This run uses the IHP SG13G2 PDK with a modified .lib file. The gates' delay, capacitance and power values were changed, so the results differ from those of the original IHP SG13G2. The other PDK files (.lef, .gds, wire RC) are unchanged.

`src/rtl/platform_manager.sv`:
```
// platform_manager: builds, scrolls and respawns 16 platforms and keeps a climb score; define PLAT_MOVING_EN for drifting odd platforms.
module platform_manager #(
  parameter int SCROLL_LINE = 200,
  parameter int SPACING = 30,
  parameter int X_MIN = 32,
  parameter int X_RANGE = 448,
  parameter int START_X = 320,
  parameter logic [15:0] LFSR_SEED = 16'hACE1
) (
  input logic Clk,
  input logic Reset,
  input logic frame_clk,
  input logic loadplat,
  input logic [9:0] DoodleY,
  input logic [9:0] Doodle_Y_Motion,
  output logic [8:0] platX0,
  output logic [8:0] platX1,
  output logic [8:0] platX2,
  output logic [8:0] platX3,
  output logic [8:0] platX4,
  output logic [8:0] platX5,
  output logic [8:0] platX6,
  output logic [8:0] platX7,
  output logic [8:0] platX8,
  output logic [8:0] platX9,
  output logic [8:0] platX10,
  output logic [8:0] platX11,
  output logic [8:0] platX12,
  output logic [8:0] platX13,
  output logic [8:0] platX14,
  output logic [8:0] platX15,
  output logic [8:0] platY0,
  output logic [8:0] platY1,
  output logic [8:0] platY2,
  output logic [8:0] platY3,
  output logic [8:0] platY4,
  output logic [8:0] platY5,
  output logic [8:0] platY6,
  output logic [8:0] platY7,
  output logic [8:0] platY8,
  output logic [8:0] platY9,
  output logic [8:0] platY10,
  output logic [8:0] platY11,
  output logic [8:0] platY12,
  output logic [8:0] platY13,
  output logic [8:0] platY14,
  output logic [8:0] platY15,
  output logic [3:0] scroll_amt,
  output logic [15:0] score,
  output logic busy
);
  typedef enum logic [1:0] {IDLE, LOAD, SCROLL, COMMIT} stateT;
  localparam logic [9:0] SPC = 10'(SPACING);
  localparam logic [9:0] SL = 10'(SCROLL_LINE);
  localparam logic [8:0] XMIN = 9'(X_MIN);
  localparam logic [8:0] XRNG = 9'(X_RANGE);
  localparam logic [8:0] SX = 9'(START_X);
  stateT state, nextState;
  logic [2:0] frameSync;
  logic [1:0] loadSync;
  logic frameTick, loadReq, startLoad, scrollGo, respawn;
  logic [3:0] index, shiftReg, shiftCalc;
  logic [15:0] lfsr, lfsrNext;
  logic [8:0] workX [16];
  logic [8:0] workY [16];
  logic [8:0] outX [16];
  logic [8:0] outY [16];
  logic [8:0] off, randX, loadY, curY, newY, newX;
  logic [9:0] negMotion, ny;
  logic [16:0] scoreSum;
  assign frameTick = frameSync[1] & ~frameSync[2];
  assign loadReq = loadSync[0] & ~loadSync[1];
  // A load request landing in COMMIT is dropped; everywhere else it (re)starts LOAD.
  assign startLoad = loadReq && state != COMMIT;
  assign busy = state != IDLE;
  assign lfsrNext = {lfsr[0] ^ lfsr[2] ^ lfsr[3] ^ lfsr[5], lfsr[15:1]};
  assign off = lfsr[8:0] >= XRNG ? lfsr[8:0] - XRNG : lfsr[8:0];
  assign randX = XMIN + off;
  assign negMotion = ~Doodle_Y_Motion + 10'd1;
  assign shiftCalc = (DoodleY < SL && Doodle_Y_Motion[9]) ? (negMotion > 10'd15 ? 4'd15 : negMotion[3:0]) : 4'd0;
  assign scoreSum = {1'b0, score} + 17'(shiftCalc);
  assign loadY = 9'(10'd471 - 10'(index) * SPC);
  assign curY = workY[index];
  assign ny = {1'b0, curY} + {6'd0, shiftReg};
  assign respawn = ny > 10'd479;
  assign newY = respawn ? 9'(ny - 10'd480) : ny[8:0];
`ifdef PLAT_MOVING_EN
  localparam logic [8:0] XMAX = 9'(X_MIN + X_RANGE - 1);
  logic [15:0] dir;
  logic [8:0] baseX;
  logic turn;
  assign scrollGo = 1'b1;
  assign baseX = respawn ? randX : workX[index];
  assign turn = dir[index] ? baseX == XMAX : baseX == XMIN;
  assign newX = !index[0] ? baseX : (dir[index] ^ turn) ? baseX + 9'd1 : baseX - 9'd1;
  always_ff @(posedge Clk or negedge Reset)
    if (!Reset) dir <= '1;
    else if (!startLoad && state == LOAD) dir[index] <= 1'b1;
    else if (!startLoad && state == SCROLL && index[0] && turn) dir[index] <= ~dir[index];
`else
  assign scrollGo = shiftCalc != 4'd0;
  assign newX = respawn ? randX : workX[index];
`endif
  always_ff @(posedge Clk or negedge Reset)
    if (!Reset) state <= IDLE;
    else state <= nextState;
  always_comb begin
    nextState = state;
    if (startLoad) nextState = LOAD;
    else if (state == IDLE) nextState = frameTick && scrollGo ? SCROLL : IDLE;
    else if (state == COMMIT) nextState = IDLE;
    else if (index == 4'd15) nextState = COMMIT;
  end
  always_ff @(posedge Clk or negedge Reset)
    if (!Reset) begin
      frameSync <= '0;
      loadSync <= '0;
      index <= '0;
      shiftReg <= '0;
      lfsr <= LFSR_SEED;
      scroll_amt <= '0;
      score <= '0;
      for (int i = 0; i < 16; i++) begin
        workX[i] <= '0;
        workY[i] <= '0;
        outX[i] <= '0;
        outY[i] <= '0;
      end
    end else begin
      frameSync <= {frameSync[1:0], frame_clk};
      loadSync <= {loadSync[0], loadplat};
      index <= (!startLoad && (state == LOAD || state == SCROLL)) ? index + 4'd1 : 4'd0;
      if (startLoad) begin
        shiftReg <= '0;
        if (state != IDLE) score <= '0;
      end else if (state == IDLE && frameTick && scrollGo) begin
        shiftReg <= shiftCalc;
        score <= scoreSum[16] ? 16'hFFFF : scoreSum[15:0];
      end else if (state == IDLE && frameTick) scroll_amt <= '0;
      if (!startLoad && state == LOAD) begin
        workX[index] <= index == 4'd0 ? SX : randX;
        workY[index] <= loadY;
        lfsr <= lfsrNext;
      end
      if (!startLoad && state == SCROLL) begin
        workX[index] <= newX;
        workY[index] <= newY;
        if (respawn) lfsr <= lfsrNext;
      end
      if (state == COMMIT) begin
        outX <= workX;
        outY <= workY;
        scroll_amt <= shiftReg;
      end
    end
  assign platX0 = outX[0];
  assign platX1 = outX[1];
  assign platX2 = outX[2];
  assign platX3 = outX[3];
  assign platX4 = outX[4];
  assign platX5 = outX[5];
  assign platX6 = outX[6];
  assign platX7 = outX[7];
  assign platX8 = outX[8];
  assign platX9 = outX[9];
  assign platX10 = outX[10];
  assign platX11 = outX[11];
  assign platX12 = outX[12];
  assign platX13 = outX[13];
  assign platX14 = outX[14];
  assign platX15 = outX[15];
  assign platY0 = outY[0];
  assign platY1 = outY[1];
  assign platY2 = outY[2];
  assign platY3 = outY[3];
  assign platY4 = outY[4];
  assign platY5 = outY[5];
  assign platY6 = outY[6];
  assign platY7 = outY[7];
  assign platY8 = outY[8];
  assign platY9 = outY[9];
  assign platY10 = outY[10];
  assign platY11 = outY[11];
  assign platY12 = outY[12];
  assign platY13 = outY[13];
  assign platY14 = outY[14];
  assign platY15 = outY[15];
endmodule

```
`config.mk`:
```
export PLATFORM = ihp-sg13g2
export DESIGN_NAME = platform_manager
export DESIGN_NICKNAME = d
export VERILOG_FILES = /design/src/rtl/platform_manager.sv
export SDC_FILE = /design/constraint.sdc
export NUM_CORES = 1
export LEC_CHECK = 0
export BUFFER_PORTS_ARGS = -buffer_cell sg13g2_buf_2
export CAP_MARGIN = 30
export CELL_PAD_IN_SITES_DETAIL_PLACEMENT = 1
export CELL_PAD_IN_SITES_GLOBAL_PLACEMENT = 2
export CORE_MARGIN = 35
export CORE_UTILIZATION = 42
export CTS_CLUSTER_DIAMETER = 100
export DETAILED_ROUTE_END_ITERATION = 10
export HOLD_SLACK_MARGIN = 0.02
export LIB_FILES = /design/modified/sg13g2_stdcell_typ_1p20V_25C.lib
export PLACE_DENSITY = 0.88
export SYNTH_ARGS = -nofsm -noshare
export SYNTH_HDL_FRONTEND = slang
export SYNTH_SLANG_ARGS = --single-unit
export TNS_END_PERCENT = 20
```
`constraint.sdc`:
```
create_clock -name Clk -period 4 [get_ports Clk]
set_clock_uncertainty 0.2 [all_clocks]
set_input_delay 0 -clock Clk [delete_from_list [all_inputs] [get_ports Clk]]
set_output_delay 0 -clock Clk [all_outputs]
set_load 0.05 [all_outputs]
```
`ihp-sg13g2_excerpts/config.mk`:
```
# Excerpt of ihp-sg13g2/config.mk
# The design's config.mk overrides what is set with ?=.
export DONT_USE_CELLS += \
sg13g2_lgcp_1 \
sg13g2_sighold \
sg13g2_slgcp_1 \
sg13g2_dfrbp_2
export CORE_MARGIN ?= 17.5
export PLACE_DENSITY ?= 0.65
export MIN_ROUTING_LAYER    ?= Metal2
export MAX_ROUTING_LAYER    ?= Metal5
```
`ihp-sg13g2_excerpts/tech.lef`:
```
# Excerpt of ihp-sg13g2/lef/sg13g2_tech.lef
LAYER Metal1
  TYPE ROUTING ;
  DIRECTION HORIZONTAL ;
  PITCH 0.42 ;
  WIDTH 0.16 ;
END Metal1
LAYER Metal2
  TYPE ROUTING ;
  DIRECTION VERTICAL ;
  PITCH 0.48 ;
  WIDTH 0.20 ;
END Metal2
LAYER Metal3
  TYPE ROUTING ;
  DIRECTION HORIZONTAL ;
  PITCH 0.42 ;
  WIDTH 0.20 ;
END Metal3
LAYER Metal4
  TYPE ROUTING ;
  DIRECTION VERTICAL ;
  PITCH 0.48 ;
  WIDTH 0.20 ;
END Metal4
LAYER Metal5
  TYPE ROUTING ;
  DIRECTION HORIZONTAL ;
  PITCH 0.42 ;
  WIDTH 0.20 ;
END Metal5
# Excerpt of ihp-sg13g2/lef/sg13g2_stdcell.lef
SITE CoreSite
  CLASS CORE ;
  SIZE 0.48 BY 3.78 ;
END CoreSite
```
`ihp-sg13g2_excerpts/setRC.tcl`:
```
# Excerpt of ihp-sg13g2/setRC.tcl
# Resistance in kohm and capacitance in pF, per um of wire. Final timing uses extracted values instead.
set_layer_rc -layer Metal2 -resistance 2.53519E-03 -capacitance 1.69121E-04
set_layer_rc -layer Metal3 -resistance 1.54329E-03 -capacitance 1.82832E-04
set_layer_rc -layer Metal4 -resistance 6.31424E-04 -capacitance 1.66454E-04
set_layer_rc -layer Metal5 -resistance 6.84051E-04 -capacitance 8.57431E-05
set_wire_rc -signal -resistance 2.07259E-03 -capacitance 1.73072E-04
set_wire_rc -clock -resistance 2.48603E-03 -capacitance 1.44812E-04
```
`ihp-sg13g2_excerpts/modified/cells.lib`:
```
/* Modified .lib (not the original IHP SG13G2 values) */
/* An excerpt, not the whole library; the values are the modified ones that the flow read. It holds,
   for a selection of cell families, the type with the most total area after synthesis of run 1. It
   also covers part of the worst setup path after layout of run 1. Some of that path's arcs have
   their delay table, with only the index points near the path's slews and loads. Of an arc's
   conditions, only those that set its delay on the path are kept. The other tables are samples, cut
   to their first index points. Everything else is left out. */
/* /design/modified/sg13g2_stdcell_typ_1p20V_25C.lib (modified) */
library (sg13g2_stdcell_typ_1p20V_25C) {
  delay_model : table_lookup;
  capacitive_load_unit (1,pf);
  leakage_power_unit : "1pW";
  time_unit : "1ns";
  voltage_unit : "1V";
  nom_voltage : 1.2;
  power_lut_template (POWER_7x7ds1) {
    variable_1 : input_transition_time;
    variable_2 : total_output_net_capacitance;
  }
  lu_table_template (TIMING_DELAY_7x7ds1) {
    variable_1 : input_net_transition;
    variable_2 : total_output_net_capacitance;
  }
  power_lut_template (passive_POWER_7x1ds1) {
    variable_1 : input_transition_time;
  }
  cell (sg13g2_a221oi_1) {
    area : 14.5152;
    pin (Y) {
      direction : "output";
      function : "!((A1*A2)+(B1*B2)+C1)";
      max_capacitance : 0.3;
      timing () {
        related_pin : "B2";
        timing_sense : negative_unate;
        timing_type : combinational;
        when : "(A1 * !A2 * B1 * !C1)";
        cell_rise (TIMING_DELAY_7x7ds1) {
          index_1 ("0.0966, 0.174, 0.3294");
          index_2 ("0.001, 0.0234, 0.039");
          values ( \
            "0.167608, 0.415236, 0.584466", \
            "0.193711, 0.448139, 0.617576", \
            "0.233773, 0.511666, 0.684212" \
          );
        }
      }
    }
    pin (A1) {
      direction : "input";
      capacitance : 0.00299622;
    }
    pin (A2) {
      direction : "input";
      capacitance : 0.00303249;
    }
    pin (B1) {
      direction : "input";
      capacitance : 0.00295378;
    }
    pin (B2) {
      direction : "input";
      capacitance : 0.0030508;
    }
    pin (C1) {
      direction : "input";
      capacitance : 0.00288446;
    }
  }
  cell (sg13g2_a22oi_1) {
    area : 10.8486;
    cell_leakage_power : 324.944;
    pin (Y) {
      direction : "output";
      function : "!((A1*A2)+(B1*B2))";
      max_capacitance : 0.3;
    }
    pin (A1) {
      direction : "input";
      capacitance : 0.00313465;
    }
    pin (A2) {
      direction : "input";
      capacitance : 0.00312665;
    }
    pin (B1) {
      direction : "input";
      capacitance : 0.00306825;
    }
    pin (B2) {
      direction : "input";
      capacitance : 0.00304554;
    }
  }
  cell (sg13g2_and2_1) {
    area : 9.072;
    cell_leakage_power : 287.605;
    pin (X) {
      direction : "output";
      function : "(A*B)";
      max_capacitance : 0.3;
      timing () {
        related_pin : "A";
        timing_sense : positive_unate;
        timing_type : combinational;
        cell_rise (TIMING_DELAY_7x7ds1) {
          index_1 ("0.0186, 0.0966, 0.174");
          index_2 ("0.001, 0.0234");
          values ( \
            "0.0822089, 0.167502", \
            "0.122124, 0.208624", \
            "0.148318, 0.235842" \
          );
        }
      }
    }
    pin (A) {
      direction : "input";
      capacitance : 0.00226288;
    }
    pin (B) {
      direction : "input";
      capacitance : 0.00225715;
    }
  }
  cell (sg13g2_buf_1) {
    area : 7.2576;
    cell_leakage_power : 223.944;
    pin (X) {
      direction : "output";
      function : "A";
      max_capacitance : 0.3;
    }
    pin (A) {
      direction : "input";
      capacitance : 0.002535;
    }
  }
  cell (sg13g2_buf_8) {
    area : 23.5872;
    pin (X) {
      direction : "output";
      function : "A";
      max_capacitance : 2.4;
      timing () {
        related_pin : "A";
        timing_sense : positive_unate;
        timing_type : combinational;
        cell_rise (TIMING_DELAY_7x7ds1) {
          index_1 ("0.0966, 0.174, 0.3294");
          index_2 ("0.001, 0.1872");
          values ( \
            "0.146138, 0.261604", \
            "0.184511, 0.303039", \
            "0.239997, 0.365488" \
          );
        }
      }
    }
    pin (A) {
      direction : "input";
      capacitance : 0.00959367;
    }
  }
  cell (sg13g2_dfrbpq_1) {
    area : 48.9888;
    cell_leakage_power : 1215.03;
    pin (Q) {
      direction : "output";
      function : "IQ";
      max_capacitance : 0.3;
      timing () {
        related_pin : "CLK";
        timing_sense : non_unate;
        timing_type : rising_edge;
        cell_rise (TIMING_DELAY_7x7ds1) {
          index_1 ("0.0186, 0.0966, 0.174");
          index_2 ("0.001, 0.0234, 0.039");
          values ( \
            "0.214147, 0.303532, 0.362875", \
            "0.26562, 0.355792, 0.415294", \
            "0.300786, 0.390793, 0.450279" \
          );
        }
      }
    }
    pin (CLK) {
      direction : "input";
      capacitance : 0.00288047;
      internal_power () {
        rise_power (passive_POWER_7x1ds1) {
          index_1 ("0.0186, 0.0966");
          values ( \
            "0.0125934, 0.012153" \
          );
        }
      }
    }
    pin (D) {
      direction : "input";
      capacitance : 0.0014764;
    }
    pin (RESET_B) {
      direction : "input";
      capacitance : 0.00529013;
    }
    ff (IQ,IQN) {
      clear : "RESET_B'";
      clocked_on : "CLK";
      next_state : "D";
    }
  }
  cell (sg13g2_inv_1) {
    area : 5.4432;
    cell_leakage_power : 73.0837;
    pin (Y) {
      direction : "output";
      function : "!(A)";
      max_capacitance : 0.3;
      timing () {
        related_pin : "A";
        timing_sense : negative_unate;
        timing_type : combinational;
        cell_rise (TIMING_DELAY_7x7ds1) {
          index_1 ("0.0186, 0.0966, 0.174");
          index_2 ("0.001, 0.0234");
          values ( \
            "0.0339318, 0.14008", \
            "0.0657251, 0.210175", \
            "0.0816078, 0.265699" \
          );
        }
      }
    }
    pin (A) {
      direction : "input";
      capacitance : 0.00263805;
    }
  }
  cell (sg13g2_mux2_1) {
    area : 18.144;
    cell_leakage_power : 315.314;
    pin (X) {
      direction : "output";
      function : "(!S*A0)+(S*A1)";
      max_capacitance : 0.3;
      internal_power () {
        related_pin : "S";
        rise_power (POWER_7x7ds1) {
          index_1 ("0.0186, 0.0966, 0.174");
          index_2 ("0.001, 0.0234");
          values ( \
            "0.00744295, 0.00775504", \
            "0.00736805, 0.00766432", \
            "0.00734247, 0.00758068" \
          );
        }
      }
    }
    pin (A0) {
      direction : "input";
      capacitance : 0.00258591;
    }
    pin (A1) {
      direction : "input";
      capacitance : 0.00268269;
    }
    pin (S) {
      direction : "input";
      capacitance : 0.00469679;
    }
  }
  cell (sg13g2_mux2_2) {
    area : 19.9584;
    pin (X) {
      direction : "output";
      function : "(!S*A0)+(S*A1)";
      max_capacitance : 0.6;
      timing () {
        related_pin : "A1";
        timing_sense : positive_unate;
        timing_type : combinational;
        cell_fall (TIMING_DELAY_7x7ds1) {
          index_1 ("0.0186, 0.0966, 0.174");
          index_2 ("0.001, 0.0468, 0.078");
          values ( \
            "0.129978, 0.228227, 0.271643", \
            "0.166833, 0.26547, 0.309409", \
            "0.197599, 0.298487, 0.342377" \
          );
        }
      }
    }
    pin (A0) {
      direction : "input";
      capacitance : 0.00257803;
    }
    pin (A1) {
      direction : "input";
      capacitance : 0.002674;
    }
    pin (S) {
      direction : "input";
      capacitance : 0.00468923;
    }
  }
  cell (sg13g2_nand2_1) {
    area : 7.2576;
    cell_leakage_power : 97.4947;
    pin (Y) {
      direction : "output";
      function : "!(A*B)";
      max_capacitance : 0.3;
    }
    pin (A) {
      direction : "input";
      capacitance : 0.00282821;
    }
    pin (B) {
      direction : "input";
      capacitance : 0.00291856;
    }
  }
  cell (sg13g2_nand2b_1) {
    area : 9.072;
    pin (Y) {
      direction : "output";
      function : "!(!A_N*B)";
      max_capacitance : 0.3;
      timing () {
        related_pin : "A_N";
        timing_sense : positive_unate;
        timing_type : combinational;
        cell_fall (TIMING_DELAY_7x7ds1) {
          index_1 ("0.0186, 0.0966");
          index_2 ("0.001, 0.0234");
          values ( \
            "0.0877104, 0.22216", \
            "0.132801, 0.268082" \
          );
        }
      }
    }
    pin (A_N) {
      direction : "input";
      capacitance : 0.00219734;
    }
    pin (B) {
      direction : "input";
      capacitance : 0.00296486;
    }
  }
  cell (sg13g2_nor2_1) {
    area : 7.2576;
    cell_leakage_power : 92.8743;
    pin (Y) {
      direction : "output";
      function : "!(A+B)";
      max_capacitance : 0.3;
    }
    pin (A) {
      direction : "input";
      capacitance : 0.00319271;
    }
    pin (B) {
      direction : "input";
      capacitance : 0.00306501;
    }
  }
  cell (sg13g2_nor3_2) {
    area : 16.3296;
    pin (Y) {
      direction : "output";
      function : "!(A+B+C)";
      max_capacitance : 0.6;
      timing () {
        related_pin : "A";
        timing_sense : negative_unate;
        timing_type : combinational;
        cell_fall (TIMING_DELAY_7x7ds1) {
          index_1 ("0.3294, 0.6408, 1.263");
          index_2 ("0.001, 0.0468, 0.078");
          values ( \
            "0.120528, 0.269424, 0.335143", \
            "0.161038, 0.369387, 0.458766", \
            "0.212271, 0.509517, 0.636117" \
          );
        }
      }
    }
    pin (A) {
      direction : "input";
      capacitance : 0.00604767;
    }
    pin (B) {
      direction : "input";
      capacitance : 0.00603939;
    }
    pin (C) {
      direction : "input";
      capacitance : 0.00585044;
    }
  }
  cell (sg13g2_o21ai_1) {
    area : 9.072;
    cell_leakage_power : 203.89;
    pin (Y) {
      direction : "output";
      function : "!((A1+A2)*B1)";
      max_capacitance : 0.3;
      timing () {
        related_pin : "B1";
        timing_sense : negative_unate;
        timing_type : combinational;
        when : "(!A1 * A2)";
        cell_rise (TIMING_DELAY_7x7ds1) {
          index_1 ("0.0186, 0.0966");
          index_2 ("0.001, 0.0234, 0.039");
          values ( \
            "0.051112, 0.202533, 0.304494", \
            "0.0974844, 0.287149, 0.391328" \
          );
        }
      }
      internal_power () {
        related_pin : "B1";
        rise_power (POWER_7x7ds1) {
          index_1 ("0.0186, 0.0966, 0.174");
          index_2 ("0.001, 0.0234");
          values ( \
            "0.00124282, 0.0016197", \
            "0.00113027, 0.00144649", \
            "0.00123908, 0.00134034" \
          );
        }
      }
    }
    pin (A1) {
      direction : "input";
      capacitance : 0.00333783;
    }
    pin (A2) {
      direction : "input";
      capacitance : 0.00330719;
    }
    pin (B1) {
      direction : "input";
      capacitance : 0.00317753;
    }
  }
  cell (sg13g2_or2_1) {
    area : 9.072;
    cell_leakage_power : 219.449;
    pin (X) {
      direction : "output";
      function : "(A+B)";
      max_capacitance : 0.3;
      timing () {
        related_pin : "A";
        timing_sense : positive_unate;
        timing_type : combinational;
        cell_rise (TIMING_DELAY_7x7ds1) {
          index_1 ("0.0186, 0.0966");
          index_2 ("0.001, 0.0234, 0.039");
          values ( \
            "0.062567, 0.135799, 0.184009", \
            "0.103819, 0.177631, 0.225901" \
          );
        }
      }
    }
    pin (A) {
      direction : "input";
      capacitance : 0.00249344;
    }
    pin (B) {
      direction : "input";
      capacitance : 0.00232009;
    }
  }
  cell (sg13g2_xnor2_1) {
    area : 14.5152;
    cell_leakage_power : 251.249;
    pin (Y) {
      direction : "output";
      function : "!(A^B)";
      max_capacitance : 0.3;
      timing () {
        related_pin : "A";
        timing_sense : non_unate;
        timing_type : combinational;
        cell_rise (TIMING_DELAY_7x7ds1) {
          index_1 ("0.0186, 0.0966");
          index_2 ("0.001, 0.0234, 0.039");
          values ( \
            "0.0625555, 0.214377, 0.317799", \
            "0.0942285, 0.25137, 0.355211" \
          );
        }
      }
    }
    pin (A) {
      direction : "input";
      capacitance : 0.00466609;
    }
    pin (B) {
      direction : "input";
      capacitance : 0.0042233;
    }
  }
}
```
Results with the modified .lib:
# Yosys cells after proc, flatten, opt, wreduce, memory -nomap -nowiden
# Index checks and enable logic that the tools add are counted.
# classes
add_sub_neg	8
multipliers	1
n_lt_le_gt_ge	6
eq_ne	8
mux	41
bitwise	9
n_reduce_logical	20
# ops
op	n
$bwmux W144	4
$mux W144	4
$mux W16	7
$mux W9	9
$bmux W9 S4	2
$demux W9 S4	1
$mux W4	9
$sub A9 B9 Y9 const B	2
$add A16 B4 Y17	1
$add A10 B1 Y10 const B	1
$add A9 B4 Y10	1
$gt A10 B4 Y1 const B	1
$gt A10 B9 Y1 const B	1
$lt A10 B8 Y1 const B	1
$mux W2	5
$not A10 Y10	1
$add A6 B9 Y9 const A	1
$ge A9 B9 Y1 const B	1
$logic_and A1 B1 Y1	9
$sub A9 B9 Y9 const A	1
$mul A4 B4 Y8 const B	1
$reduce_bool A4 Y1	2
$reduce_bool A2 Y1	3
$ge A5 B5 Y1 const B	1
other kinds (17)	24
# totals
ff_bits	627
in_bits	24
output_inout_bits	309
word_cells	165

# Depth between registers and ports, before layout
# Gate-level depths: netlist of run 1.
# depth
depth_word	10
depth_mapped	17
depth_no_buf	9

# Worst setup path before layout of run 1
# Ideal clock, no wire load.
# synth_timing
path_type	reg2reg
from	register index[0]
to	register workX[120] (netlist name)
setup_time_ns	0.204
arrival_time_ns	2.993
required_ns	3.596
path_slack_ns	0.603
path_stages_with_launch	17
n_path_buf	7
period_less_slack_ns	3.397
cell_sequence	dfrbpq_1 > buf_16 > buf_16 > mux2_1 > mux4_1 > a221oi_1 > a21oi_2 > a21o_1 > buf_8 > a221oi_1 > buf_8 > o21ai_1 > buf_4 > a22oi_1 > buf_8 > buf_16 > o21ai_1
# synth_via
elab_chain_cells	9
word_cells_on_any_way	21
classes_between	1 x add/sub; 3 x order compare; 14 x mux; 1 x bitwise; 2 x reduce/logical
# synth_rtl
item	line_no	text
from (decl)	62	logic [3:0] index, shiftReg, shiftCalc;
from (signal assigned)	132	index <= (!startLoad && (state == LOAD || state == SCROLL)) ? index + 4'd1 : 4'd0;
$not A4 Y5	n/a	
$bmux W9 S4 (tied with other cells)	83	assign curY = workY[index];
$mux W9 (not written as such) / $logic_and A1 B1 Y1 (equally long branches)	83, 141, 146	
$mux W9 (on tied branches)	83, 141, 146	
$add A9 B4 Y10 / $demux W9 S4 (equally long branches)	84, 141, 146	
$gt A10 B9 Y1 / $bwmux W144 (equally long branches)	85, 141	
$mux W9 / $mux W144 (equally long branches)	102, 140	
$bwmux W144	146	workX[index] <= newX;
$mux W144 *	145	if (!startLoad && state == SCROLL) begin
to (signal, indexed assignment)	141	workX[index] <= index == 4'd0 ? SX : randX;
to (signal, indexed assignment)	146	
to (decl)	64	logic [8:0] workX [16];
# Every way passes the cells marked *; elsewhere a longest branch is shown, timed or not. The select of a mux whose other input is x is not followed.
# A chain may end at the register's enable or synchronous reset.

# Worst setup path after layout of run 1
# layout_timing
from	register index[0]
to	register workX[117] (netlist name)
# The elaborated chain is that of the path after synthesis.

# The excerpt's cells in the synthesized netlist of run 1
# synth_cells_by_type
lib_cell	n	total_area_um2
dfrbpq_1	627	30716.0
mux2_1	228	4136.8
o21ai_1	291	2640.0
nand2_1	317	2300.7
a22oi_1	121	1312.7
buf_1	138	1001.5
inv_1	121	658.6
nor2_1	74	537.1
a221oi_1	34	493.5
buf_8	19	448.2
and2_1	36	326.6
nand2b_1	18	163.3
xnor2_1	11	159.7
or2_1	11	99.8
nor3_2	4	65.3
mux2_2	2	39.9
other types (19)	295	5641.0
all cells	2347	50740.6

# Worst setup path after layout of run 1, arc by arc
# Loads are pin plus wire capacitance. Wire resistance can move a delay away from a plain table lookup.
# layout_launch
path_type	reg2reg
launch_clock_arrival_ns	0.6072
# layout_arcs
lib_cell	arc	edge_in_out	input_wire_delay_ns	input_slew_ns	fanout	load_pF	cell_delay_ns
dfrbpq_1	CLK -> Q	rise -> rise	0.0000	0.0450	2	0.0215	0.3136
buf_8	A -> X	rise -> rise	0.0001	0.1293	6	0.0732	0.2063
buf_4	A -> X	rise -> rise	0.0026	0.0807	5	0.0654	0.2445
mux4_1	S0 -> X	rise -> fall	0.0012	0.1258	1	0.0117	0.3136
mux2_2	A1 -> X	fall -> fall	0.0002	0.0768	2	0.0142	0.1858
nand2b_1	A_N -> Y	fall -> fall	0.0003	0.0579	1	0.0055	0.1375
o21ai_1	B1 -> Y	fall -> rise	0.0001	0.0811	3	0.0162	0.2119
nor3_2	A -> Y	rise -> fall	0.0001	0.3890	1	0.0131	0.1706
a221oi_1	B2 -> Y	fall -> rise	0.0003	0.1175	1	0.0090	0.2631
buf_2	A -> X	rise -> rise	0.0001	0.2190	4	0.0275	0.2657
o21ai_1	A2 -> Y	rise -> fall	0.0008	0.1096	1	0.0083	0.1949
buf_2	A -> X	fall -> fall	0.0001	0.2067	6	0.0363	0.2784
a22oi_1	B1 -> Y	fall -> rise	0.0012	0.1124	2	0.0125	0.2015
buf_2	A -> X	rise -> rise	0.0001	0.1823	5	0.0335	0.2669
buf_1	A -> X	rise -> rise	0.0009	0.1257	1	0.0046	0.1585
o21ai_1	A2 -> Y	rise -> fall	0.0000	0.0505	1	0.0022	0.1060
# layout_capture
arrival_time_ns	4.1343
required_ns	4.1921
path_slack_ns	0.0578

Results with the modified .lib:
==> key figures, run 1 <==
Status
  • Outcome: complete, but fails checks
  • Failing checks: max-fanout violations

Worst setup path
  • CP Capture Type: register
  • Max FO, Critical Path: 6
  • Worst path slowest cell: dfrbpq_1
  • WP data required: 4190 ps
  • Setup CP Type: reg -> reg
  • Top delay family on crit path: buffers and inverters
  • Crit path launch type: register
  • Critical path data arrival time: 4130 ps
  • Worst path cell trace: buf_8 -> buf_4 -> mux4_1 -> mux2_2 -> nand2b_1 -> o21ai_1 -> nor3_2 -> a221oi_1 -> buf_2 -> o21ai_1 -> buf_2 -> a22oi_1 -> buf_2 -> buf_1 -> o21ai_1
  • WP buf/inv: 6
  • CP max stage delay: 310 ps

STA
  • Least-Margin Pin Slew: 664 ps
  • Worst slew margin: 73.5%
  • Min Tclk post-route: 3940 ps
  • Final Hold Viols: 0
  • Final Cycle Share: 98.6%
  • Max-fanout violation count: 1
  • Setup violators final: 0
  • Fmax: 0.254 GHz
  • Max Slew Vio Count: 0
  • Setup TNS Final: 0 ps

Finish
  • Multi-input gate area: 16800 um2
  • Nets: 2956
  • Layout area overhead: 17.9%
  • Reg area: 30700 um2
  • Post-layout util: 50.0%
  • Diode count: 0
  • Finished Layout Cells: 2950
  • Layout fillers: 7274
  • Share of layout cells above drive strength 1: 18.0%

Logic synthesis
  • Most common library cells after synthesis: dfrbpq_1 (627), nand2_1 (317), o21ai_1 (291)
  • Compound-Gate Fraction of Synth Area: 9.92%
  • Cells after Synth: 2347
  • Synth Net Count: 2371
  • Cell Area, Synth: 50700 um2
  • Cell taking the most area after synthesis: dfrbpq_1
  • XOR/XNOR Fraction of Synth Area: 0.486%
  • Simple logic cell fraction of the synthesized area: 8.16%
  • Synth top area cells: dfrbpq_1 (61%), mux2_1 (8.2%), mux4_1 (6.3%), o21ai_1 (5.2%), nand2_1 (4.5%)
  • Main combinational cell family by area after synthesis: multiplexers
  • Post-Syn Area per Cell: 21.6 um2
  • Post-synth top flop: dfrbpq_1
  • Synth top area share: 60.5%
  • YS warnings: 1
  • Sequential fraction of the synthesis area: 60.5%
  • Post-synthesis mux area share: 14.5%
  • Synth cell types: 35
  • Synthesis-stage register bit count: 627
  • Most frequent cell after synthesis: dfrbpq_1

Die
  • Row count: 91
  • Die H: 418 um
  • Initial core utilization: 42.5%
  • Tapcells: 0
  • Die area: 174000 um2
  • Ports: 333
  • DIE WIDTH: 418 um
  • Core Region: 120000 um2

Drt
  • Metal2 WL: 71400 um
  • Metal3 wire length: 61500 um
  • DRC: 0
  • Metal4 routed WL: 4000 um
  • Drt wl/cell: 46.5 um
  • Via density: 7.10
  • Vias: 20900
  • Iteration-0 DRC Markers: 1302
  • WL final: 137000 um
  • Routed Antenna Nets: 0
  • Pre-antenna DRT Iters: 5

Pwr
  • Lkg Pwr: 5.63 uW
  • Switch share: 27.4%
  • Peak supply drop: 26900 uV
  • Switch Pwr: 5780 uW
  • Pwr dens: 353 nW/um2
  • Internal: 15300 uW
  • Clk pwr share: 22.8%
  • Total power: 21100 uW
  • Power share of the sequential group: 54.7%
  • Comb pwr share: 22.5%

Clock network
  • TritonCTS Buffers: 98
  • Clock Pin Slew Worst Setup and Hold Paths: 40 ps
  • CTS Sinks: 627
  • Clock root buffer: buf_16
  • Clock Latency Late Sink: 610 ps
  • Clock buffer depth: 3
  • H-tree depth: 4
  • TritonCTS clock tree: built

GRT
  • Initial antenna violation count: 0
  • GRT overflow: 0
  • First-pass GRT wire length: 194000 um
  • Total Routing Usage GR: 9.94%
  • Vias in the first global route: 22000
  • Largest net degree at the start of global routing: 17

Run
  • Maxcap violations: 0

Place
  • PortBufs: 329
  • Cells after DPL: 2809
  • Final GP Congestion: 0.544
  • DP HPWL: 110000 um

Min path
  • Worst hold path type: reg -> reg
-- flip-flops by register name, indices dropped and copies added, names as in the netlist, 16 cells and up --
| signal | count |
|---|---|
| score | 16 |
| workY | 144 |
| lfsr | 16 |
| workX | 144 |
-- worst reg2reg max path, stage by stage, from the launching register on --
cell	delay, ps
dfrbpq_1	310
buf_8	210
buf_4	250
mux4_1	310
mux2_2	190
nand2b_1	140
o21ai_1	210
nor3_2	170
a221oi_1	260
buf_2	270
o21ai_1	200
buf_2	280
a22oi_1	200
buf_2	270
buf_1	160
o21ai_1	110
-- placed cells by master, fill, tap and decap left out, types with 6 or more instances in the layout --
cell           count
or2_1             11
and3_1             6
nand2_1          316
o21ai_1          291
nand2b_1          18
and2_1            34
dlygate4sd3_1     17
mux2_1           228
nand3_1           20
dfrbpq_1         627
buf_2            379
mux4_1            84
a21o_1            11
xnor2_1           11
a221oi_1          34
buf_4              6
a21oi_1           43
nor2_1            73
a22oi_1          121
inv_1            120
xor2_1             6
nor2b_1           10
buf_16           116
buf_8             12
buf_1            312
nor3_1            16
-- layout make-up --
type	instances	area share, %
clock buffers	118	8.85
inverters	122	1.12
multi-input cells	1359	28.1
flip-flops and latches	627	51.4
repair buffers	724	10.6
-- layer usage --
metal	part of all wire [%]	global-route usage [%]	vias to the layer above
Metal5	0.16	0.0527	-
Metal1	-	-	9967
Metal2	52	24.4	10400
Metal3	45	16.0	578
Metal4	2.9	0.0958	10
-- cell families after synthesis --
| family | Yosys count |
|---|---|
| buf+inv | 361 |
| flops | 627 |
| xor+xnor | 17 |
| compound gates | 504 |
| simple gates | 524 |
| mux | 314 |
-- power by group through the flow --
stage	Sequential (uW)	Combinational, uW	Clock (uW)
final	11500	4750	4820
after global routing	11600	5080	5050
after CTS	11500	4700	4820
after detailed placement	11700	4650	0
after global placement	11600	4540	0
after floorplan	12100	2700	0
-- through the flow --
step	hold slack, ps	instance area (um2)	setup WS, ps
floorplan	-156	50700	603
finish	85.7	59800	57.8
global route	90.9	59800	-77.0
CTS	88.4	59700	3.42
detailed placement	-51.1	54200	-22.2
global placement	-53.2	54200	221
-- final timing paths --
kind                                endpoint          from  slack [ps]  cells after the start
max in group asynchronous         platX15[1]         Reset        1670                      6
worst min register to register  frameSync[1]  frameSync[0]          90                      0
worst min-delay path            frameSync[1]  frameSync[0]          90                      0
worst max-delay path              workX[117]      index[0]          60                     15
worst max register to register    workX[117]      index[0]          60                     15
min in group asynchronous          platX0[4]         Reset         530                      3
-- what timing repair did --
action                                 CTS  global route
pin swaps                                1             5
endpoints found under the hold margin   19             0
hold buffers                            17             0
setup buffers                            1             5
setup endpoints to repair               22            87
resized for setup                        0            14
Power figures use the tool's default switching activity.
==> run 2, diff against run 1 <==
--- a/config.mk
+++ b/config.mk
@@ -5,14 +5,14 @@
 export SDC_FILE = /design/constraint.sdc
 export NUM_CORES = 1
 export LEC_CHECK = 0
-export BUFFER_PORTS_ARGS = -buffer_cell sg13g2_buf_2
 export CAP_MARGIN = 30
 export CELL_PAD_IN_SITES_DETAIL_PLACEMENT = 1
 export CELL_PAD_IN_SITES_GLOBAL_PLACEMENT = 2
 export CORE_MARGIN = 35
-export CORE_UTILIZATION = 42
+export CORE_UTILIZATION = 45
 export CTS_CLUSTER_DIAMETER = 100
 export DETAILED_ROUTE_END_ITERATION = 10
+export DONT_BUFFER_PORTS = 1
 export HOLD_SLACK_MARGIN = 0.02
 export LIB_FILES = /design/modified/sg13g2_stdcell_typ_1p20V_25C.lib
 export PLACE_DENSITY = 0.88
Results with the modified .lib:
==> run 2 against run 1 <==
Against the previous run:
- largest cell class unchanged
- sequential power up 8%
- largest power group unchanged
- register-to-register slack better by 60 ps
- first-iteration DRC count down 5.5%
- final area down 7.1%
- highest routed layer unchanged
- via count down 6.8%
- the run ends with negative hold slack, max-fanout violations unresolved
- clock power down 12%
- combinational power down 21%
- die area down 5.6%
- global-route usage up 0.24 points
==> key figures, run 2 (synthesis gave the netlist of run 1 again) <==
Die
  • Initial core utilization: 45.5%
  • Tapcells: 0
  • DIE WIDTH: 406 um
  • Die H: 406 um
  • Die area: 165000 um2
  • Row count: 88
  • Ports: 333
  • Core Region: 112000 um2

Clock network
  • CTS Sinks: 627
  • Clock buffer depth: 3
  • H-tree depth: 4
  • Clock root buffer: buf_16
  • Clock Latency Late Sink: 610 ps
  • # hold bufs at CTS: 16
  • TritonCTS Buffers: 96
  • Clock Pin Slew Worst Setup and Hold Paths: 40 ps
  • TritonCTS clock tree: built

STA
  • Least-Margin Pin Slew: 851 ps
  • RSZ-0062 raised after global routing: no
  • Setup violators final: 0
  • Max Slew Vio Count: 0
  • Setup TNS Final: 0 ps
  • Worst hold slack: -601 ps
  • Worst slew margin: 66.1%
  • Min Tclk post-route: 3880 ps
  • Final Cycle Share: 97.0%
  • Final Hold Viols: 154
  • Max-fanout violation count: 1
  • Fmax: 0.258 GHz

Worst setup path
  • Crit path from: index[0]
  • Max FO, Critical Path: 8
  • Worst R2R End: workX[54]
  • Critical Path End: workX[54]
  • R2R cell count: 15
  • CP Depth: 15
  • Top delay family on crit path: buffers and inverters
  • Critical path's most frequent cell: buf_8
  • WP data required: 4140 ps
  • CP max stage delay: 320 ps
  • Critical path data arrival time: 4020 ps
  • Worst path slowest cell: dfrbpq_1
  • Crit path launch type: register
  • Worst path cell trace: buf_8 -> buf_8 -> mux2_1 -> mux4_1 -> a22oi_1 -> a21oi_2 -> a21o_1 -> a221oi_1 -> buf_2 -> buf_4 -> buf_8 -> and2_1 -> a22oi_1 -> buf_2 -> o21ai_1
  • Setup CP Type: reg -> reg
  • CP Capture Type: register
  • WP buf/inv: 6
  • Worst R2R Start: index[0]
  • R2R Setup Slk: 120 ps

GRT
  • Vias in the first global route: 20300
  • First-pass GRT wire length: 187000 um
  • Largest net degree at the start of global routing: 156
  • Initial antenna violation count: 0
  • GRT overflow: 0
  • Total Routing Usage GR: 10.2%

Place
  • PortBufs: 0
  • Cells after DPL: 2430
  • Final GP Congestion: 0.546
  • DP HPWL: 106000 um

Finish
  • Layout area overhead: 9.53%
  • Share of layout cells above drive strength 1: 6.64%
  • Multi-input gate area: 16800 um2
  • Layout fillers: 6654
  • Commonest non-fill, non-tap cell in the layout: dfrbpq_1
  • Nets: 2569
  • Leading registers by flop count: workX x144, workY x144
  • Finished Layout Cells: 2546
  • Diode count: 0
  • Reg area: 30700 um2
  • Most frequent cells in the layout: dfrbpq_1 (625), nand2_1 (317), o21ai_1 (291)

Drt
  • Via density: 7.67
  • Vias: 19500
  • Routed Antenna Nets: 0
  • WL final: 133000 um
  • Drt wl/cell: 52.3 um
  • Pre-antenna DRT Iters: 4
  • Iteration-0 DRC Markers: 1231
  • DRC: 0

Pwr
  • Peak supply drop: 9930 uV
  • Pwr dens: 366 nW/um2
  • Lkg Pwr: 5.24 uW

Status
  • Outcome: complete, but fails checks
  • Failing checks: negative hold slack, max-fanout violations

Min path
  • Worst hold path type: in -> async

Run
  • Maxcap violations: 0
-- run 2: cell count changes in the layout (fill, tap and decap cells not counted), moves of 7 or more --
cell,before,now
buf_1,312,268
buf_4,6,13
buf_2,379,30
buf_16,116,97
-- run 2: per-stage QoR --
step           utilization, %  area, um2  setup slack, ps  total power, uW
2_1_floorplan               -      50700              603            14800
5_1_grt                  49.8      55600             6.56            20900
3_5_place_dp             45.5      50800             16.5            16100
3_3_place_gp             45.5      50800              171            16000
4_1_cts                  49.7      55500              112            20300
6_report                 49.8      55600              119            20300
-- run 2: how the worst min path moves through the flow --
stage,start,to,slack [ps],cells past startpoint
finish,Reset,platX2[5],-600,0
global placement,frame_clk,frameSync[0],-150,0
floorplan,frame_clk,frameSync[0],-160,0
CTS,Reset,platX2[5],-420,0
detailed placement,frame_clk,frameSync[0],-150,0
global route,Reset,platX2[5],-400,0
-- run 2: what timing repair did --
item                                   in CTS  in global routing
setup endpoints to repair                   3                106
pin swaps                                   1                  1
setup buffers                               1                  0
endpoints found under the hold margin     170                154
resized for setup                           1                 14
-- run 2: power by group --
part	switching (uW)	total [uW]	internal, uW
logic	2280	3730	1460
clock network	1970	4230	2250
registers	1290	12400	11100
-- run 2: cell type report --
class	instances	area share, %
Sequential cell	627	55.3
Inverter	122	1.20
Multi-Input combinational cell	1359	30.2
Clock buffer	98	7.93
Clock inverter	1	0.0196
Timing Repair Buffer	339	5.33
-- run 2: routing by layer --
metal | vias up | GRT usage, % | routed length (um)
Metal1 | 9184 | - | -
Metal2 | 9785 | 24.6 | 68300
Metal3 | 554 | 16.8 | 60900
Metal4 | 9 | 0.0552 | 3840
Metal5 | - | 0 | 143
==> run 3, diff against run 2 <==
==> constraint.sdc (replaced) <==
create_clock -name Clk -period 4.6 [get_ports Clk]
set_clock_uncertainty 0.2 [all_clocks]
set_input_delay 0 -clock Clk [delete_from_list [all_inputs] [get_ports Clk]]
set_output_delay 0 -clock Clk [all_outputs]
set_load 0.05 [all_outputs]
Results with the modified .lib:
==> run 3 against run 2 <==
Against the previous run:
- the run ends with max-fanout violations unresolved
- flip-flop and latch count unchanged
- count of clock-buffer cells in the layout increased by 20
- maximum frequency decreased by 12%
- critical endpoint is now workX[14]
- highest routed layer unchanged
==> key figures, run 3 (synthesis gave the netlist of run 1 again) <==
Die
  • Initial core utilization: 45.5%
  • Row count: 88
  • Tapcells: 0
  • Ports: 333
  • Core Region: 112000 um2
  • Die H: 406 um
  • DIE WIDTH: 406 um
  • Die area: 165000 um2

Place
  • Post-Place Worst Slack: 91.9 ps
  • Cells after DPL: 2408
  • PortBufs: 0
  • DP HPWL: 105000 um
  • Final GP Congestion: 0.544

Worst setup path
  • Max FO, Critical Path: 8
  • CP Capture Type: register
  • Critical path data arrival time: 4590 ps
  • Setup CP Type: reg -> reg
  • Crit path launch type: register
  • WP data required: 4760 ps

Finish
  • Share of layout cells above drive strength 1: 6.24%
  • Finished Layout Cells: 2549
  • Most frequent cells in the layout: dfrbpq_1 (627), nand2_1 (317), o21ai_1 (291)
  • Diode count: 0
  • Leading registers by flop count: workX x144, workY x144
  • Nets: 2554
  • Commonest non-fill, non-tap cell in the layout: dfrbpq_1
  • Layout area overhead: 10.8%
  • Post-layout util: 50.4%

STA
  • Fmax: 0.226 GHz
  • Final Hold Viols: 0
  • Worst slew margin: 68.9%
  • Max-fanout violation count: 2
  • Max Slew Vio Count: 0
  • Final WS setup: 170 ps
  • Setup violators final: 0
  • RSZ-0062 raised after global routing: no
  • Worst hold slack: 66.8 ps
  • Setup TNS Final: 0 ps
  • Final Cycle Share: 96.3%
  • Least-Margin Pin Slew: 779 ps
  • Min Tclk post-route: 4430 ps

Drt
  • Iteration-0 DRC Markers: 1454
  • Pre-antenna DRT Iters: 5
  • WL final: 133000 um
  • Drt wl/cell: 52.3 um
  • Vias: 19500
  • DRC: 0
  • Via density: 7.63
  • Routed Antenna Nets: 0

Min path
  • Worst hold path type: reg -> reg

Pwr
  • Lkg Pwr: 5.24 uW
  • Peak supply drop: 5470 uV
  • Pwr dens: 321 nW/um2

Clock network
  • Clock Pin Slew Worst Setup and Hold Paths: 40 ps
  • TritonCTS Buffers: 98
  • Clock root buffer: buf_16
  • TritonCTS clock tree: built
  • Clock Latency Late Sink: 620 ps
  • CTS Sinks: 627
  • H-tree depth: 4
  • Clock buffer depth: 3

GRT
  • Initial antenna violation count: 0
  • First-pass GRT wire length: 187000 um
  • GRT overflow: 0
  • Largest net degree at the start of global routing: 156
  • Total Routing Usage GR: 10.2%
  • Vias in the first global route: 20000

Status
  • Failing checks: max-fanout violations
  • Outcome: complete, but fails checks

Run
  • Maxcap violations: 0
-- run 3: changes by cell type in the layout (fill, tap and decap cells not counted), sizes merged --
cell / change
buf: -1
dlygate4sd3: +4
-- run 3: layer usage --
layer / GRT usage, % / wire, um
Metal3: 16.6 / 60600
Metal2: 24.6 / 68100
Metal4: 0.211 / 4190
Metal5: 0.121 / 527
-- run 3: area by class of cell --
class / count / area (um2)
sequential: 627 / 30700
clock inverter: 1 / 7.26
fill: 6538 / 55400
timing repair buffer: 322 / 2730
clock buffer: 118 / 5280
inverter: 122 / 670
multi-input combinational: 1359 / 16800
-- run 3: path summary, 6_finish.rpt --
path / from / endpoint / slack (ps) / cells past startpoint
setup reg to reg: index[0] / workX[14] / 170 / 15
hold / removal: frameSync[0] / frameSync[1] / 70 / 0
hold reg to reg: frameSync[0] / frameSync[1] / 70 / 0
setup / recovery: index[0] / workX[14] / 170 / 15
max in group asynchronous: Reset / platY11[4] / 1570 / 7
min in group asynchronous: Reset / platX1[0] / 920 / 2
-- run 3: through the flow --
stage / instance area (um2) / total power [uW]
2_1_floorplan: 50700 / 12900
3_3_place_gp: 50500 / 13800
3_5_place_dp: 50500 / 13900
4_1_cts: 56100 / 18000
5_1_grt: 56200 / 18600
6_report: 56200 / 18100
-- run 3: critical path, stage by stage, from the launching register on --
cell	delay [ps]
dfrbpq_1	520
buf_8	290
buf_8	180
mux2_1	200
mux4_1	280
a22oi_1	200
a21oi_2	160
a21o_1	230
a221oi_1	200
buf_2	240
buf_2	210
buf_4	250
and2_1	180
a22oi_1	170
buf_1	330
o21ai_1	320
-- run 3: what timing repair did --
action	in CTS	in global routing
endpoints found under the setup margin	0	57
endpoints found under the hold margin	170	154
hold buffers	19	2
setup buffers	0	1
resized for setup	0	2
-- run 3: power by group --
part	internal (uW)	total [uW]	switching (uW)
Combinational	1180	3150	1960
Sequential	9630	10800	1130
Clock	2330	4160	1820
Total	13100	18100	4910
